**src/rtl/fifo_burst_source.sv**
```systemverilog
// Burst traffic source for the valid/grant FIFO push port; MSB of push_data_o flags the last word.
// Define FIFO_SRC_LFSR_EN to advance the payload with a Galois LFSR instead of an incrementer.
module fifo_burst_source #(
  parameter int unsigned DATA_WIDTH = 32,
  parameter int unsigned MAX_BURST  = 16,
`ifdef FIFO_SRC_LFSR_EN
  parameter logic [31:0] LFSR_TAPS  = 32'h80200003,
`endif
  localparam int unsigned LW = $clog2(MAX_BURST) + 1
) (
  input  logic                  clk,
  input  logic                  rst_n,
  input  logic                  start_i,
  input  logic [LW-1:0]         burst_len_i,
  input  logic [7:0]            gap_i,
  input  logic [DATA_WIDTH-1:0] seed_i,
  output logic                  busy_o,
  output logic                  done_o,
  output logic                  push_valid_o,
  input  logic                  push_grant_i,
  output logic [DATA_WIDTH:0]   push_data_o,
  output logic [15:0]           sent_count_o
);

  typedef enum logic [1:0] {StIdle, StSend, StGap, StDone} state_e;

  state_e                state_q, state_d;
  logic [LW-1:0]         remaining_q, remaining_d;
  logic [7:0]            gap_reg_q, gap_reg_d;
  logic [7:0]            gap_cnt_q, gap_cnt_d;
  logic [DATA_WIDTH-1:0] payload_q, payload_d;
  logic [15:0]           sent_count_q, sent_count_d;

  logic                  len_ok;
  logic                  last_word;
  logic [DATA_WIDTH-1:0] seed_eff;
  logic [DATA_WIDTH-1:0] payload_next;

  assign len_ok    = (burst_len_i != '0) && (32'(burst_len_i) <= MAX_BURST);
  assign last_word = (remaining_q == LW'(1));

`ifdef FIFO_SRC_LFSR_EN
  localparam logic [DATA_WIDTH-1:0] Taps = DATA_WIDTH'(LFSR_TAPS);

  // A zero seed would lock the LFSR, so it is promoted to 1.
  assign seed_eff     = (seed_i == '0) ? DATA_WIDTH'(1) : seed_i;
  assign payload_next = payload_q[0] ? ((payload_q >> 1) ^ Taps) : (payload_q >> 1);
`else
  assign seed_eff     = seed_i;
  assign payload_next = payload_q + DATA_WIDTH'(1);
`endif

  always_comb begin
    state_d      = state_q;
    remaining_d  = remaining_q;
    gap_reg_d    = gap_reg_q;
    gap_cnt_d    = gap_cnt_q;
    payload_d    = payload_q;
    sent_count_d = sent_count_q;

    unique case (state_q)
      StIdle: begin
        if (start_i && len_ok) begin
          remaining_d = burst_len_i;
          gap_reg_d   = gap_i;
          payload_d   = seed_eff;
          state_d     = StSend;
        end
      end
      StSend: begin
        if (push_grant_i) begin
          remaining_d  = remaining_q - LW'(1);
          payload_d    = payload_next;
          sent_count_d = sent_count_q + 16'd1;
          if (last_word) begin
            state_d = StDone;
          end else if (gap_reg_q != 8'd0) begin
            state_d   = StGap;
            gap_cnt_d = gap_reg_q;
          end
        end
      end
      StGap: begin
        gap_cnt_d = gap_cnt_q - 8'd1;
        if (gap_cnt_q == 8'd1) begin
          state_d = StSend;
        end
      end
      StDone: begin
        state_d = StIdle;
      end
      default: begin
        state_d = StIdle;
      end
    endcase
  end

  always_ff @(posedge clk or negedge rst_n) begin
    if (!rst_n) begin
      state_q      <= StIdle;
      remaining_q  <= '0;
      gap_reg_q    <= '0;
      gap_cnt_q    <= '0;
      payload_q    <= '0;
      sent_count_q <= '0;
    end else begin
      state_q      <= state_d;
      remaining_q  <= remaining_d;
      gap_reg_q    <= gap_reg_d;
      gap_cnt_q    <= gap_cnt_d;
      payload_q    <= payload_d;
      sent_count_q <= sent_count_d;
    end
  end

  // Outputs decode from state only, so valid never sees the grant combinationally.
  assign push_valid_o = (state_q == StSend);
  assign push_data_o  = push_valid_o ? {last_word, payload_q} : '0;
  assign busy_o       = (state_q != StIdle);
  assign done_o       = (state_q == StDone);
  assign sent_count_o = sent_count_q;

endmodule

```
**config.mk**
```make
export PLATFORM = ihp-sg13g2
export DESIGN_NAME = fifo_burst_source
export DESIGN_NICKNAME = d
export VERILOG_FILES = /design/src/rtl/fifo_burst_source.sv
export SDC_FILE = /design/constraint.sdc
export NUM_CORES = 1
export LEC_CHECK = 0
export BUFFER_PORTS_ARGS = -buffer_cell sg13g2_buf_2
export CORE_MARGIN = 20
export CORE_UTILIZATION = 60
export CTS_CLUSTER_SIZE = 4
export DETAILED_ROUTE_END_ITERATION = 12
export MAX_ROUTING_LAYER = Metal4
export PLACE_DENSITY = 0.88
export REMOVE_ABC_BUFFERS = 1
export SYNTH_ARGS = -nofsm -noshare
export SYNTH_HDL_FRONTEND = slang
export SYNTH_SLANG_ARGS = --single-unit
```
**constraint.sdc**
```tcl
create_clock -name clk -period 3.3 [get_ports clk]
set_input_delay 0.33 -clock clk [delete_from_list [all_inputs] [get_ports clk]]
set_output_delay 0.33 -clock clk [all_outputs]
set_load 0.03 [all_outputs]
```
== Word level (Yosys, flattened, before mapping) ==
Cells that the tools add are included.
Operators by class
  add/subtract/negate cells: 4
  multipliers: 0
  div/mod/pow operators: 0
  magnitude comparators: 1
  equality and inequality tests: 11
  shifts and indexed selects: 0
  multiplexer cells: 17
  bitwise operators: 0
  reductions and logical operators: 13
Operators with widths (count)
  32-bit 2-to-1 mux: 2
  32-bit one-hot mux with 2 select lines: 1
  33-bit 2-to-1 mux: 1
  32-bit by 1-bit adder with 32-bit output, second input constant: 1
  8-bit 2-to-1 mux: 3
  16-bit by 1-bit adder with 16-bit output, second input constant: 1
  8-bit one-hot mux with 2 select lines: 1
  2-bit 2-to-1 mux: 5
  5-bit 2-to-1 mux: 2
  5-bit one-hot mux with 2 select lines: 1
  8-bit by 1-bit equality test with 1-bit output, second input constant: 1
  2-bit one-hot mux with 4 select lines: 1
  4-bit AND reduction: 2
  8-bit nonzero test: 1
  8-bit by 1-bit subtractor with 8-bit output, second input constant: 1
  2-bit != test, second input constant: 3
  2-bit nonzero test: 3
  5-bit by 1-bit equality test with 1-bit output, second input constant: 1
  5-bit less-or-equal comparator, second input constant: 1
  5-bit nonzero test: 1
  5-bit by 1-bit subtractor with 5-bit output, second input constant: 1
  2-bit equality test, second input constant: 2
  2-bit by 1-bit != test with 1-bit output, second input constant: 2
  2-bit AND reduction: 2
  5 further kinds: 6
Storage, ports and cells
  register bits: 71
  bits in latches: 0
  RAM bits: 0
  bits in read-only memories: 0
  input bits: 49
  output and inout port bits: 52
  word-level logic and storage cells: 52
  memories: 0

== Depth between registers and ports, before layout ==
Gate-level depths: netlist of run 1.
  depth in word-level cells: 5
  mapped depth: 11
  mapped depth without buffers: 8

== Worst setup path after synthesis of run 1 ==
OpenSTA, ideal clock, no wires.
  path kind: register -> output
  from: register state_q[1]
  to: output push_data_o[13]
  data arrival time: 1.165 ns
  data required time: 2.970 ns
  setup slack: 1.805 ns
  stages on the path, launching flop included: 9
  path buffers: 4
  cells stage by stage: dfrbpq_1 -> buf_1 -> inv_1 -> nand2_2 -> inv_1 -> buf_4 -> buf_8 -> buf_1 -> and2_1
Between the ends
  cells in the longest elaborated chain, start to end: 2
RTL lines
  start: declaration: RTL line 27  | state_e state_q, state_d;
  start signal: assignment: RTL line 100  | state_q <= StIdle;
  start signal: assignment: RTL line 107  | state_q <= state_d;
  2-bit by 1-bit equality test with 1-bit output: RTL line 117  | assign push_valid_o = (state_q == StSend);
  named net push_valid_o: RTL line 19  | output logic push_valid_o,
  33-bit 2-to-1 mux: RTL line 118  | assign push_data_o = push_valid_o ? {last_word, payload_q} : '0;
  end: declaration: RTL line 21  | output logic [DATA_WIDTH:0] push_data_o,
The timed path passes the listed nets, and every way through them passes these cells.

== Worst setup path after layout of run 1 ==
  from: register state_q[0]
  to: output push_data_o[2]
Between the ends
  cells in the longest elaborated chain, start to end: 2
RTL lines (RTL line)
  2-bit by 1-bit equality test with 1-bit output: 117
  33-bit 2-to-1 mux: 118
Every way passes these cells.

==> metrics.txt, run 1 <==
unrepaired setup endpoints after global routing no; final net count 671; clk slew on worst S/H paths 0.03 ns; Worst Path Max Fanout 8; Worst path slowest cell dfrbpq_1; most frequent CP cell buf_1; maximum vdd drop 14,900 µV; GRT Residual Overflow 0; period utilization 0.6178; post-synthesis cell area 7550 µm²; vias after detailed routing 3,984; Tapcells 0; CTS Buf Count 17; synth top area cells dfrbpq_1, o21ai_1, a21oi_1; TritonCTS clock tree done; Hold-fix buffers, CTS 0; Syn Area/Cell 15.31 µm²; Post-CTS Setup Inserts 0; Worst Slack Setup Final 1.261 ns; Max-Cap Viols 0; Final Skew 0.003474 ns; worst r2r src state_q[0]$_DFFE_PN0P_; Antenna Cells 0; GR Util All Layers 0.1304; port bufs 100; worst min path class in -> reg; DP Worst Slack 1.238 ns; initial antenna violation count 0; Final Instance Area 8802 µm²; total number of clock tree sinks 71; Clock Latency Late Sink 0.33 ns; Setup-failing EPs final 0; starting density of the core 0.6378; Horiz. Die Dim 152.2 µm; Worst EP arrival 1.71 ns; Seq/Total Area, Yosys 0.4608; Worst Tran Pin Value 0.3764 ns; Critical Path Start Type flip-flop; H-tree lvl count 4; Min Clock Period, post-route 2.039 ns; remaining antenna violation count 0; drc violations 0; root buffer cell buf_4; PwrDens 428.2 nW/µm²; CP required 2.97 ns; Synth top area share 0.4608; proportion of layout cells with a drive suffix above 1 0.1940; Slew HR 0.8499; WS Path Type reg -> out; Cells after DPL 603; CP startpoint state_q[0]$_DFFE_PN0P_; Peak Freq 490.5 MHz; worst path cell trace buf_1, nand2_2, inv_1, buf_1, buf_1, buf_1, and2_1, buf_2; Area Growth Syn to Fin 16.58%; Fin Setup TNS 0 ns; final hold violations 0; Mapped Cells 493; largest net degree at the start of global routing 17; Worst setup EP type primary output; grt Metal4 use 0.002753; hold_ws 0.1852 ns; drt pass-1 iters 4; Yosys reg bits 71; Metal3 GRT Util 0.1451; synth unique cells 34; reg2reg end remaining_q[4]$_DFFE_PN0P_; Final Util 0.7436; DPL Wire Length 12,600 µm; first-pass GRT wire length 25,210 µm; core footprint 11,840 µm²; PnR Total Power 3.769 mW; critical path's largest stage delay 0.19 ns; Chip Height 152.2 µm; Slew Limit Fails 0; post-cts resize count 0; Metal2 track demand over resource 0.2385; outcome finished with violations; DRT iter0 DRCs 345; R2R cell count 11; failing checks fanout limit; yosys warns 1; vias in the first global route 4,016; Synth area leader dfrbpq_1; Post-Layout Cell Count 629; max-fanout violation count 1; wire per inst 25.21 µm; # IOs 101; via/cell ratio 6.334; Pleak 246.2 nW; Worst setup endpoint push_data_o[2]; Max Buffers Root-to-Sink 2; drt total wl 15,860 µm; GPL Wtd Cong 0.6853; Hold Crit Depth 2; Most Crowded Layer GR Metal2; R2R setup slack 1.48 ns; Site Rows 28; die area 23,160 µm²; dpl cell area 8361 µm²
## logic make-up (layout without fill, tap and decap cells)
kind of cell,count (synthesis),after routing,synth area share
AO/OA/AOI/OAI,144,144,0.1864
XOR/XNOR,17,17,0.03269
buffers and inverters,67,203,0.07884
flip-flops,71,71,0.4608
multiplexers,8,8,0.01923
AND/OR/NAND/NOR,186,186,0.2221
## critical path, delay by kind of cell (launching register included)
kind / cells / cell delay, ns
buf+inv: 6 / 0.92
simple gates: 2 / 0.26
flops: 1 / 0.19
## power by group
group | switching [mW] | internal (mW)
sequential | 0.208 | 1.64
clock | 0.236 | 0.373
combinational | 0.838 | 0.471
total | 1.28 | 2.48
## worst min path at each step
| stage | to | startpoint | slack, ns |
|---|---|---|---|
| floorplan | payload_q[15]$_DFFE_PN0P_ | payload_q[15]$_DFFE_PN0P_ | 0.27 |
| global placement | sent_count_o[15]$_DFFE_PN0P_ | sent_count_o[15]$_DFFE_PN0P_ | 0.27 |
| detailed placement | sent_count_o[15]$_DFFE_PN0P_ | sent_count_o[15]$_DFFE_PN0P_ | 0.27 |
| CTS | gap_reg_q[7]$_DFFE_PN0P_ | gap_i[7] | 0.17 |
| global route | gap_reg_q[0]$_DFFE_PN0P_ | gap_i[0] | 0.15 |
| finish | gap_reg_q[0]$_DFFE_PN0P_ | gap_i[0] | 0.19 |
## layout by cell type, fill, tap and decap left out, types with 5 or more instances in the layout
cell and n:
and2_1 32, nand2b_1 8, nand2_1 35, nor3_1 8, nor4_1 10, buf_2 100
nand3_1 23, a22oi_1 21, buf_1 44, mux2_1 8, inv_1 42, a21o_1 10
a21oi_1 41, o21ai_1 67, and3_1 5, nand4_1 14, dfrbpq_1 71, xnor2_1 14
nor2_1 37, buf_8 16
## state kept, by name (all words and copies together) (netlist names)
name          flops
gap_cnt_q         8
gap_reg_q         8
payload_q        32
remaining_q       5
sent_count_o     16
state_q           2
## layer usage
metal	part of all wire	routed length (µm)
Metal2	0.51	8028
Metal3	0.45	7081
Metal5	0	0
Metal4	0.047	747
## cells in the mapped netlist, drive strengths merged
cell,instances
xor2,3
and3,5
inv,33
nand2,36
nor2b,2
nand4,14
and2,32
nor2,37
dfrbpq,71
nor4,11
a221oi,4
and4,4
a21o,10
or4,1
a21oi,42
nor3,9
nand2b,8
xnor2,14
mux2,8
nand3,23
buf,34
or2,2
a22oi,21
o21ai,67
or3,2
## cell type report
cell class	instances	area (µm²)
Clock buffer	17	391.9
Clock inverter	9	48.99
Fill cell	538	3035
Inverter	33	179.6
Multi-Input combinational cell	355	3476
Sequential cell	71	3478
Timing Repair Buffer	144	1227
No activity file was read; power rests on OpenSTA's default activity.
==> run 2, diff against run 1 <==
--- a/config.mk
+++ b/config.mk
@@ -7,11 +7,11 @@
 export LEC_CHECK = 0
 export BUFFER_PORTS_ARGS = -buffer_cell sg13g2_buf_2
 export CORE_MARGIN = 20
-export CORE_UTILIZATION = 60
+export CORE_UTILIZATION = 50
 export CTS_CLUSTER_SIZE = 4
 export DETAILED_ROUTE_END_ITERATION = 12
 export MAX_ROUTING_LAYER = Metal4
-export PLACE_DENSITY = 0.88
+export PLACE_DENSITY = 0.78
 export REMOVE_ABC_BUFFERS = 1
 export SYNTH_ARGS = -nofsm -noshare
 export SYNTH_HDL_FRONTEND = slang
==> constraint.sdc (replaced) <==
create_clock -name clk -period 1.65 [get_ports clk]
set_input_delay 0.165 -clock clk [delete_from_list [all_inputs] [get_ports clk]]
set_output_delay 0.165 -clock clk [all_outputs]
set_load 0.03 [all_outputs]
==> run 2 against run 1 <==
- routed wire length up 3.1%
- critical path type unchanged
- the run still ends with fanout limit unresolved
- total power grew 100%
- final cell count increased by 3.2%
- hold slack lost 0.16 ns
- via count rose by 2.5%
- setup slack worse by 1.1 ns
- clock skew is essentially flat
==> metrics.txt, run 2 (same netlist as run 1, synthesis figures left out) <==
outcome finished with violations; failing checks fanout limit; first-pass GRT wire length 25,370 µm; clk slew on worst S/H paths 0.03 ns; wire per inst 25.18 µm; Cells after DPL 618; Post-CTS Setup Inserts 0; commonest cells after routing, fill and taps aside buf_2, dfrbpq_1, o21ai_1, buf_1, a21oi_1; Worst setup EP type primary output; Worst Tran Pin Value 0.3489 ns; Setup-failing EPs final 0; vias after detailed routing 4,083; R2R cell count 6; # IOs 101; Tapcells 0; critical path's largest stage delay 0.22 ns; final net count 691; Critical Path Start Type flip-flop; TritonCTS clock tree done; Slew HR 0.8608; Worst Path Max Fanout 8; root buffer cell buf_4; Min Clock Period, post-route 1.519 ns; drc violations 0; maximum vdd drop 15,350 µV; drt total wl 16,340 µm; Pint 5.028 mW; Pleak 380.3 nW; Clk pwr share 0.161; Sw Share 0.3398; worst min path class in -> reg; Antenna Cells 0; R2R setup slack 0.16 ns; GR Util All Layers 0.1160; H-tree lvl count 4; max reg flops 32; fillers 779; max-fanout violation count 1; via/cell ratio 6.291; Chip Height 162.9 µm; port bufs 100; Fin Setup TNS 0 ns; Post-Layout Cell Count 649; die area 26,530 µm²; GPL Wtd Cong 0.6968; switching power 2.588 mW; reg2reg end payload_q[24]$_DFFE_PN0P_; initial antenna violation count 0; largest net degree at the start of global routing 17; vias in the first global route 4,017; Most flops, register payload_q; part of the power in registers 0.487; Worst setup endpoint push_data_o[4]; final hold violations 0; DRT iter0 DRCs 253; Area Growth Syn to Fin 19.44%; DPL Wire Length 12,890 µm; Horiz. Die Dim 162.9 µm; Final Skew 0.003239 ns; Clock Latency Late Sink 0.34 ns; combinational fraction of design power 0.352; core footprint 14,340 µm²; proportion of layout cells with a drive suffix above 1 0.2096; CP required 1.48 ns; CTS Buf Count 17; Site Rows 31; Slew Limit Fails 0; Worst EP arrival 1.35 ns; worst hold start gap_i[6]; Worst path slowest cell dfrbpq_2; total number of clock tree sinks 71; PnR Total Power 7.616 mW; unrepaired setup endpoints after global routing no; remaining antenna violation count 0; Peak Freq 658.5 MHz; Max Buffers Root-to-Sink 2; commonest non-fill, non-tap cell in the layout buf_2; period utilization 0.9204; Max-Cap Viols 0; GRT Residual Overflow 0; worst path cell trace inv_2, nand2_2, buf_2, buf_2, buf_2, nor2_1, buf_2; most frequent CP cell buf_2; PwrDens 844.6 nW/µm²; drt pass-1 iters 5; CP startpoint state_q[1]$_DFFE_PN0P_; WS Path Type reg -> out; starting density of the core 0.5264; worst r2r src payload_q[1]$_DFFE_PN0P_
## run 2: cell count changes in the layout (fill, tap and decap cells not counted)
cell | before | now
inv_2 | 0 | 2
buf_2 | 100 | 110
dlygate4sd3_1 | 0 | 5
dfrbpq_1 | 71 | 69
buf_1 | 44 | 49
dfrbpq_2 | 0 | 2
inv_1 | 42 | 40
## run 2: worst min-delay path by stage
stage	end	slack (ns)	cells after the start
after floorplan	gap_cnt_q[0]$_DFFE_PN0P_	0.26	0
after CTS	gap_reg_q[1]$_DFFE_PN0P_	0.001	2
after global routing	gap_reg_q[6]$_DFFE_PN0P_	0.003	2
after global placement	sent_count_o[15]$_DFFE_PN0P_	0.27	1
after detailed placement	sent_count_o[15]$_DFFE_PN0P_	0.27	1
final	gap_reg_q[6]$_DFFE_PN0P_	0.02	2
## run 2: timing repair
item	in CTS	in global routing
gates resized for setup	6	5
hold buffers	0	5
gates cloned	0	0
setup endpoints to repair	8	15
hold endpoints to repair	0	5
## run 2: power groups by stage
| stage | Combinational [mW] | Sequential [mW] | Clock (mW) |
|---|---|---|---|
| final | 2.68 | 3.71 | 1.22 |
| after floorplan | 1.71 | 3.65 | 0 |
| after detailed placement | 2.63 | 3.72 | 0 |
| after CTS | 2.67 | 3.70 | 1.25 |
| after global placement | 2.57 | 3.69 | 0 |
| after global routing | 2.96 | 3.77 | 1.31 |
## run 2: routing by layer
layer,GRT usage,wire (µm),up-vias,part of all wire
Metal4,0.0003455,676,0,0.041
Metal3,0.1294,7215,141,0.44
Metal5,-,0,-,0
Metal1,-,-,2088,-
Metal2,0.2142,8452,1854,0.52
## run 2: stage by stage
step	hold WS [ns]	utilization	cell area [µm²]	setup slack (ns)
2_1_floorplan	0.2620	-	7134	-1.541
3_3_place_gp	0.2692	0.5909	8475	0.2108
3_5_place_dp	0.2734	0.5909	8475	0.1047
4_1_cts	0.001397	0.6224	8927	0.02069
5_1_grt	0.002992	0.6287	9018	0.02016
6_report	0.02124	0.6287	9018	0.1314
## run 2: layout make-up
cell class | count | area (µm²) | area share
flip-flops and latches | 71 | 3482 | 0.3861
multi-input cells | 355 | 3476 | 0.3855
repair buffers | 164 | 1435 | 0.1592
clock buffers | 17 | 391.9 | 0.04346
inverters | 33 | 183.3 | 0.02032
clock inverters | 9 | 48.99 | 0.005433
## run 2: critical path, delay by kind of cell, from the launching register on
| kind | cells | cell delay [ns] |
|---|---|---|
| buf+inv | 5 | 0.59 |
| flops | 1 | 0.22 |
| simple gates | 2 | 0.21 |
